[config.mk]
export PLATFORM = ihp-sg13g2
export DESIGN_NAME = vga_sprite_mover
export DESIGN_NICKNAME = d
export VERILOG_FILES = /design/src/rtl/vga_pkg.sv /design/src/rtl/btn_sync.sv /design/src/rtl/vga_sprite_mover.sv
export SDC_FILE = /design/constraint.sdc
export NUM_CORES = 1
export LEC_CHECK = 0
export BUFFER_PORTS_ARGS = -buffer_cell sg13g2_buf_2
export CORE_UTILIZATION = 50
export CTS_CLUSTER_DIAMETER = 120
export CTS_CLUSTER_SIZE = 4
export DETAILED_ROUTE_END_ITERATION = 8
export GPL_ROUTABILITY_DRIVEN = 0
export PLACE_DENSITY = 0.8
export SLEW_MARGIN = 0
export SYNTH_ARGS = -nofsm -noshare
export SYNTH_HDL_FRONTEND = slang
export SYNTH_HIERARCHICAL = 1
export SYNTH_SLANG_ARGS = --single-unit
[constraint.sdc]
create_clock -name pixclk -period 3.65 [get_ports pixclk]
set_input_delay 0.1825 -clock pixclk [delete_from_list [all_inputs] [get_ports pixclk]]
set_output_delay 0.1825 -clock pixclk [all_outputs]
set_load 0.02 [all_outputs]
[src/rtl/vga_pkg.sv]
// rtl/vga_pkg.sv - shared VGA timing constants, pixel types and sprite step helpers
package vga_pkg;

   localparam int H_TOTAL     = 1904;
   localparam int V_TOTAL     = 932;
   localparam int H_ACT_START = 384;
   localparam int H_ACT_END   = 1823;
   localparam int V_ACT_START = 31;
   localparam int V_ACT_END   = 930;

   typedef struct packed {
      logic [3:0] r;
      logic [3:0] g;
      logic [3:0] b;
   } rgb444_t;

   typedef enum logic {
      MANUAL = 1'b0,
      AUTO   = 1'b1
   } mode_t;

   localparam logic [3:0] BG_LEVEL   = 4'b0100;
   localparam rgb444_t    SPRITE_RGB = '{r: 4'hF, g: 4'hF, b: 4'h0};

   // dir: bit0 = increment, bit1 = decrement; both or neither holds.
   // The extra top bit flags a decrement that went below zero.
   function automatic logic [12:0] step_sum(input logic [11:0] pos, input logic [1:0] dir,
                                            input logic [11:0] step);
      case (dir)
         2'b01:   return {1'b0, pos} + {1'b0, step};
         2'b10:   return {1'b0, pos} - {1'b0, step};
         default: return {1'b0, pos};
      endcase
   endfunction

   function automatic logic step_out_of_range(input logic [12:0] sum, input logic [11:0] lim);
      return sum[12] || (sum[11:0] > lim);
   endfunction

   function automatic logic [11:0] step_clamp(input logic [12:0] sum, input logic [11:0] lim);
      if (sum[12])
         return 12'd0;
      if (sum[11:0] > lim)
         return lim;
      return sum[11:0];
   endfunction

endpackage

[src/rtl/btn_sync.sv]
// rtl/btn_sync.sv - parameterised-width 2-flop synchroniser for asynchronous inputs
module btn_sync #(
   parameter int WIDTH = 4
) (
   input  logic             clk,
   input  logic             rst,
   input  logic [WIDTH-1:0] d,
   output logic [WIDTH-1:0] q
);
   logic [WIDTH-1:0] meta;

   always_ff @(posedge clk) begin
      if (rst) begin
         meta <= '0;
         q    <= '0;
      end else begin
         meta <= d;
         q    <= meta;
      end
   end

endmodule

[src/rtl/vga_sprite_mover.sv]
// rtl/vga_sprite_mover.sv - square sprite over switch background, 2-cycle RGB/sync pipeline
// Define SPRITE_AUTO_EN to compile in the idle-triggered auto-bounce mode.
module vga_sprite_mover
   import vga_pkg::*;
#(
   parameter int SPRITE_SIZE = 64,
   parameter int STEP        = 4,
   parameter int IDLE_FRAMES = 256
) (
   input  logic        pixclk,
   input  logic        rst,
   input  logic [10:0] hcount,
   input  logic [9:0]  vcount,
   input  logic        hsync_in,
   input  logic        vsync_in,
   input  logic [3:0]  btn,
   input  logic [2:0]  sw,
   output logic [3:0]  pix_r,
   output logic [3:0]  pix_g,
   output logic [3:0]  pix_b,
   output logic        hsync,
   output logic        vsync
);
   localparam logic [11:0] X_MAX  = 12'(H_ACT_END - H_ACT_START + 1 - SPRITE_SIZE);
   localparam logic [11:0] Y_MAX  = 12'(V_ACT_END - V_ACT_START + 1 - SPRITE_SIZE);
   localparam logic [11:0] STEP_W = 12'(STEP);
   localparam logic [11:0] SIZE_W = 12'(SPRITE_SIZE);

   logic [3:0]  btn_s;
   logic [10:0] spr_x;
   logic [9:0]  spr_y;
   logic        tick;
   logic [12:0] man_sx, man_sy;

   btn_sync #(.WIDTH(4)) u_btn_sync (
      .clk (pixclk),
      .rst (rst),
      .d   (btn),
      .q   (btn_s)
   );

   assign tick = (hcount == 11'd0) && (vcount == 10'(V_TOTAL - 1));

   // btn = {right, left, down, up}; opposing buttons map to dir 2'b11 and cancel.
   always_comb begin
      man_sx = step_sum({1'b0, spr_x}, {btn_s[2], btn_s[3]}, STEP_W);
      man_sy = step_sum({2'b0, spr_y}, {btn_s[0], btn_s[1]}, STEP_W);
   end

`ifdef SPRITE_AUTO_EN
   mode_t       mode;
   logic        dx, dy;
   logic [7:0]  idle_cnt;
   logic [12:0] auto_sx, auto_sy;

   always_comb begin
      auto_sx = step_sum({1'b0, spr_x}, dx ? 2'b01 : 2'b10, STEP_W);
      auto_sy = step_sum({2'b0, spr_y}, dy ? 2'b01 : 2'b10, STEP_W);
   end

   always_ff @(posedge pixclk) begin
      if (rst) begin
         mode     <= MANUAL;
         dx       <= 1'b1;
         dy       <= 1'b1;
         idle_cnt <= '0;
         spr_x    <= 11'(X_MAX >> 1);
         spr_y    <= 10'(Y_MAX >> 1);
      end else if (tick) begin
         if (mode == AUTO && btn_s == 4'd0) begin
            spr_x <= 11'(step_clamp(auto_sx, X_MAX));
            spr_y <= 10'(step_clamp(auto_sy, Y_MAX));
            if (step_out_of_range(auto_sx, X_MAX))
               dx <= ~dx;
            if (step_out_of_range(auto_sy, Y_MAX))
               dy <= ~dy;
         end else begin
            // Any press in AUTO drops straight back to MANUAL and moves by MANUAL rules.
            spr_x <= 11'(step_clamp(man_sx, X_MAX));
            spr_y <= 10'(step_clamp(man_sy, Y_MAX));
            mode  <= MANUAL;
            if (btn_s != 4'd0) begin
               idle_cnt <= '0;
            end else if (idle_cnt == 8'(IDLE_FRAMES - 1)) begin
               mode     <= AUTO;
               idle_cnt <= '0;
            end else begin
               idle_cnt <= idle_cnt + 8'd1;
            end
         end
      end
   end
`else
   always_ff @(posedge pixclk) begin
      if (rst) begin
         spr_x <= 11'(X_MAX >> 1);
         spr_y <= 10'(Y_MAX >> 1);
      end else if (tick) begin
         spr_x <= 11'(step_clamp(man_sx, X_MAX));
         spr_y <= 10'(step_clamp(man_sy, Y_MAX));
      end
   end
`endif

   logic [11:0] px, py;
   logic        act, in_spr;
   logic        s1_act, s1_spr, s1_hs, s1_vs;
   logic [2:0]  s1_sw;
   rgb444_t     colour, pix;

   // px/py wrap outside the active area, but act masks them there.
   always_comb begin
      px     = {1'b0, hcount} - 12'(H_ACT_START);
      py     = {2'b0, vcount} - 12'(V_ACT_START);
      act    = (hcount >= 11'(H_ACT_START)) && (hcount <= 11'(H_ACT_END)) &&
               (vcount >= 10'(V_ACT_START)) && (vcount <= 10'(V_ACT_END));
      in_spr = (px >= {1'b0, spr_x}) && (px < {1'b0, spr_x} + SIZE_W) &&
               (py >= {2'b0, spr_y}) && (py < {2'b0, spr_y} + SIZE_W);
   end

   always_comb begin
      colour = '0;
      if (s1_act) begin
         if (s1_spr) begin
            colour = SPRITE_RGB;
         end else begin
            colour.r = s1_sw[0] ? BG_LEVEL : 4'h0;
            colour.g = s1_sw[1] ? BG_LEVEL : 4'h0;
            colour.b = s1_sw[2] ? BG_LEVEL : 4'h0;
         end
      end
   end

   always_ff @(posedge pixclk) begin
      if (rst) begin
         s1_act <= 1'b0;
         s1_spr <= 1'b0;
         s1_sw  <= '0;
         s1_hs  <= 1'b0;
         s1_vs  <= 1'b0;
         pix    <= '0;
         hsync  <= 1'b0;
         vsync  <= 1'b0;
      end else begin
         s1_act <= act;
         s1_spr <= in_spr;
         s1_sw  <= sw;
         s1_hs  <= hsync_in;
         s1_vs  <= vsync_in;
         pix    <= colour;
         hsync  <= s1_hs;
         vsync  <= s1_vs;
      end
   end

   assign pix_r = pix.r;
   assign pix_g = pix.g;
   assign pix_b = pix.b;

endmodule

==> flow_metrics.tcl, run 1 <==
set metrics [dict create \
    status "finished, final reports clean" \
    drv_fanout 0 \
    final_common_cell "o21ai_1" \
    yosysWarnings 4 \
    wl_metal3_um 4920 \
    drive_above_1_share 0.130 \
    clkTransAtPathRegs_ns 0.04 \
    reg2reg_to "spr_y[3]$_SDFFE_PP0P_" \
    path_max_fanout 8 \
    required_ns 3.75 \
    dp_hpwl_um 9100 \
    layout_common_cells "69 x o21ai_1, 49 x a21oi_1, 42 x buf_2, 39 x dfrbpq_1, 39 x tiehi" \
    cts_resized 0 \
    initialDrtViolationCount 299 \
    grt_pass1_wl_um 18600 \
    clockRootBuffer "buf_4" \
    wl_metal4_um 571 \
    min_to "u_btn_sync/meta[2]$_SDFF_PP0_" \
    vias 3326 \
    ys_seq_area_frac 0.313 \
    start_util 0.525 \
    post-cts-setup-buffers 0 \
    drv_slew 0 \
    postRouteWirelength_um 11400 \
    remaining_drc_errors 0 \
    dpl_worst_slack_ns 1.75 \
    n_antenna_cell 0 \
    worst_slack_ns 1.91 \
    core-area_mm2 0.0116 \
    synthCells 476 \
    area_growth_pct 6.15 \
    via_per_inst 6.19 \
    metal2Wirelength_um 5910 \
    synth-seq-cells 39 \
    num-nets-final 570 \
    grt-ovfl-total 0 \
    netlist_area_mm2 0.00610 \
    ant_nets 0 \
    arrival_ns 1.83 \
    power_per_cell_area_mw_per_mm2 132 \
    r2r_cells 10 \
    whs_path_depth 2 \
    fin_worst_skew_ns 0.00760 \
    grt_start_max_net_pins 9 \
    period_share 0.476 \
    rrSetupSlack_ns 1.99 \
    cp_slowest_stage_delay_ns 0.44 \
    h-tree-depth 3 \
    cp_cell_sequence "buf_2 > nand4_1 > o21ai_1 > nor2_2 > nand2b_2 > nor4_2 > o21ai_1 > nor4_2 > nand4_1 > a21oi_1" \
    cts_sinks 39 \
    worstMarginPinSlew_ns 0.427 \
    firstDrtPassIters 5 \
    fp.dieW_um 145 \
    synth.area.top_cells "dfrbpq_1 31%, o21ai_1 10%, a21oi_1 7.3%, nand2_1 4.2%, nor2_1 4.2%" \
    grt_pass1_vias 3167 \
    portBuffers 42 \
    die-area_mm2 0.0212 \
    rsz0062_at_grt "no" \
    design_area_mm2 0.00648 \
    yosysTopAreaCell "dfrbpq_1" \
    r2r-start "spr_y[3]$_SDFFE_PP0P_" \
    antenna_found_initial 0 \
    timing.hold.ws_ns 0.104 \
    slowest_stage "o21ai_1" \
    relSlewSlack 0.830 \
    wire_per_inst_um 21.2 \
    pin_count 46 \
    hold_start "btn[2]" \
    power.leakage_nw 345 \
    cts_hold_buf 0 \
    synthDistinctLibCells 42 \
    period_needed_ns 1.74 \
    startpoint_type "input pin" \
    fin_setup_tns_ns 0 \
    cp-end-kind "flop" \
    fmax_mhz 576 \
    die_h_um 145 \
    cts_tree "done" \
    num_rows 28 \
    avgSynthCellArea_um2 12.8 \
    clk_latency_ns 0.23 \
    path_class "in2reg" \
    grt_use_total 0.0739 \
    cts_buffers 9 \
    synth_top_area_share 0.313 \
    finalHoldViolCount 0 \
    hp-class "in2reg" \
    placed_cell_area_mm2 0.00634 \
    taps 0 \
    clockBufferDepth 2 \
    finalSetupViolCount 0 \
    irDropWorstVdd_v 0.00236 \
    drv_cap 0 \
]
==> per-stage QoR <==
stage / power (mW) / utilization / std cells
2_1_floorplan: 0.657 / - / 515
3_3_place_gp: 0.673 / 0.545 / 527
3_5_place_dp: 0.675 / 0.545 / 527
4_1_cts: 0.867 / 0.557 / 537
5_1_grt: 0.896 / 0.557 / 537
6_report: 0.857 / 0.557 / 537
==> where the power goes <==
group          switching [mW]  internal (mW)  total, mW
sequential            0.00229          0.574      0.577
clock                  0.0953         0.0911      0.187
combinational          0.0539         0.0396     0.0936
==> worst max-delay path, delay by kind of cell <==
family | cells | cell delay, ns
AND/OR/NAND/NOR | 6 | 0.93
AO/OA/AOI/OAI | 3 | 0.62
buffers and inverters | 1 | 0.10
==> synthesized netlist by cell type, drive strengths merged <==
master   n
buf     53
nor2b   26
nand2b  20
inv     27
and2     8
tiehi    2
a21o     4
a21oi   49
a22oi    7
nor3    19
nand2   37
nand4    7
and4     3
nor2    38
a221oi  10
nor4    10
or4      6
xor2     2
tielo    1
or2     11
or3      2
mux2     3
o21ai   69
dfrbpq  39
xnor2    5
nand3    9
and3     3
nand3b   6
==> worst max path at each step <==
stage	slack, ns	depth (start not counted)	from	to
after floorplan	2.24	12	vcount[0]	s1_spr$_SDFF_PP0_
after global placement	1.82	10	hcount[9]	spr_x[10]$_SDFFE_PP0P_
after detailed placement	1.75	10	vcount[0]	s1_spr$_SDFF_PP0_
after CTS	2.00	10	vcount[0]	s1_spr$_SDFF_PP0_
after global routing	1.84	10	vcount[0]	s1_spr$_SDFF_PP0_
final	1.91	10	vcount[0]	s1_spr$_SDFF_PP0_
==> logic make-up (layout without fill, tap and decap cells) <==
logic type,Yosys count,count (layout),synth area share
simple gates,205,205,0.316
compound gates,139,139,0.220
other cells,3,42,0.00357
buf+inv,80,102,0.122
mux,3,3,0.00922
flops,39,39,0.313
xor+xnor,7,7,0.0166
==> sequential cells by signal, summed over array words and instances (netlist names) <==
name / count
hsync: 1
pix_b: 1
pix_g: 1
pix_r: 2
s1_act: 1
s1_hs: 1
s1_spr: 1
s1_sw: 3
s1_vs: 1
spr_x: 9
spr_y: 9
u_btn_sync/meta: 4
u_btn_sync/q: 4
vsync: 1
==> cell type report <==
type	count	area [um2]
clock buffers	9	131
clock inverters	1	5.44
fillers	682	5150
inverters	27	151
multi-input cells	354	3430
flip-flops and latches	39	1910
tie cells	42	305
repair buffers	65	548
==> routing by layer <==
layer   up-vias  global-route usage  part of all wire
Metal5        -                   0                 0
Metal4        0             0.00131             0.050
Metal3      124               0.110              0.43
Metal2     1469               0.196              0.52
Metal1     1733                   -                 -
No activity file was read; power rests on OpenSTA's default activity.
==> inputs of run 2 (changes only) <==
==> constraint.sdc (replaced) <==
create_clock -name pixclk -period 1.8 [get_ports pixclk]
set_input_delay 0.09 -clock pixclk [delete_from_list [all_inputs] [get_ports pixclk]]
set_output_delay 0.09 -clock pixclk [all_outputs]
set_load 0.02 [all_outputs]
==> flow_metrics.tcl, run 2 (same netlist as run 1, synthesis figures left out) <==
set metrics [dict create \
    finalHoldViolCount 0 \
    clockBufferDepth 2 \
    grt_use_total 0.0737 \
    pin_count 46 \
    worstMarginPinSlew_ns 0.258 \
    arrival_ns 1.67 \
    postRouteWirelength_um 11300 \
    clkTransAtPathRegs_ns 0.04 \
    remaining_drc_errors 0 \
    clk_latency_ns 0.22 \
    fin_worst_skew_ns 0.00488 \
    clockRootBuffer "buf_4" \
    required_ns 1.89 \
    die-area_mm2 0.0212 \
    reg_top3 "spr_x: 9 flops, spr_y: 9 flops" \
    n_antenna_cell 0 \
    layout_common_cells "69 x o21ai_1, 49 x a21oi_1, 42 x buf_2, 39 x dfrbpq_1, 39 x tiehi" \
    cts_sinks 39 \
    drv_slew 0 \
    fmax_mhz 636 \
    grt-ovfl-total 0 \
    path_max_fanout 8 \
    wire_per_inst_um 20.8 \
    finalNonFillerCells 545 \
    taps 0 \
    die_h_um 145 \
    cts_tree "done" \
    num-nets-final 578 \
    final_common_cell "o21ai_1" \
    finalSetupViolCount 0 \
    path_class "reg2reg" \
    ant_nets 0 \
    vias 3360 \
    drv_cap 0 \
    period_share 0.873 \
    portBuffers 42 \
    fp.dieW_um 145 \
    num_rows 28 \
    irDropWorstVdd_v 0.00505 \
    firstDrtPassIters 5 \
    status "finished, final reports clean" \
    p_total_mw 1.75 \
    grt_start_max_net_pins 9 \
    fin_setup_tns_ns 0 \
    core-area_mm2 0.0116 \
    cts_resized 0 \
    drv_fanout 0 \
    via_per_inst 6.17 \
    cts_buffers 9 \
    dpl.cell_count 530 \
    timing.hold.ws_ns 0.0170 \
    rsz0062_at_grt "no" \
    power.leakage_nw 339 \
    antenna_found_initial 0 \
    relSlewSlack 0.897 \
    grt_pass1_wl_um 18500 \
    power_per_cell_area_mw_per_mm2 265 \
    startpoint_type "flop" \
    initialDrtViolationCount 315 \
    grt_pass1_vias 3130 \
    drive_above_1_share 0.128 \
    h-tree-depth 3 \
    cp-end-kind "flop" \
    dp_hpwl_um 9020 \
    hp-class "in2reg" \
    start_util 0.525 \
    area_growth_pct 7.85 \
    design_area_mm2 0.00658 \
    placed_cell_area_mm2 0.00636 \
    period_needed_ns 1.57 \
]
[run 2: cell types whose count changed in the layout (fill, tap and decap cells not counted), sizes merged]
cell	change
buf	+3
dlygate4sd3	+5
[run 2: stage by stage]
stage,setup slack (ns),util
floorplan,0.481,-
global placement,0.208,0.547
detailed placement,0.153,0.547
CTS,0.246,0.559
global route,0.0840,0.566
finish,0.229,0.566
[run 2: repair_timing]
item,CTS,global route
setup buffers,0,0
endpoints found under the hold margin,0,5
hold buffers,0,5
[run 2: worst max-delay path: stages (launching register included)]
cell      delay, ns
dfrbpq_1       0.25
buf_1          0.14
and2_1         0.14
nor4_1         0.13
a221oi_1       0.12
o21ai_1        0.12
nand2b_1       0.21
nor2_1         0.14
nand3_1        0.11
a21oi_1        0.09
[run 2: layout make-up]
type / count / area [um2]
Clock inverter: 1 / 5.44
Timing Repair Buffer: 73 / 651
Inverter: 27 / 151
Fill cell: 690 / 5050
Sequential cell: 39 / 1910
Multi-Input combinational cell: 354 / 3430
Tie cell: 42 / 305
Clock buffer: 9 / 131
[run 2: where the power goes]
| group | switching (mW) | internal (mW) | total, mW |
|---|---|---|---|
| combinational | 0.111 | 0.0865 | 0.197 |
| sequential | 0.00446 | 1.16 | 1.17 |
| clock | 0.196 | 0.185 | 0.381 |
[run 2: path summary, 6_finish.rpt]
path	startpoint	endpoint	slack [ns]	cells after the start
worst min register to register	u_btn_sync/meta[0]$_SDFF_PP0_	u_btn_sync/q[0]$_SDFF_PP0_	0.25	1
worst max register to register	spr_y[2]$_SDFFE_PP0P_	spr_y[3]$_SDFFE_PP0P_	0.23	9
worst max-delay path	spr_y[2]$_SDFFE_PP0P_	spr_y[3]$_SDFFE_PP0P_	0.23	9
worst min-delay path	btn[2]	u_btn_sync/meta[2]$_SDFF_PP0_	0.02	2
[run 2: per-layer routing]
layer,global-route usage,routed length (um),vias to the layer above
Metal3,0.106,4780,126
Metal4,0.000654,506,0
Metal2,0.200,6050,1481
Metal1,-,-,1753
Metal5,0,0,-
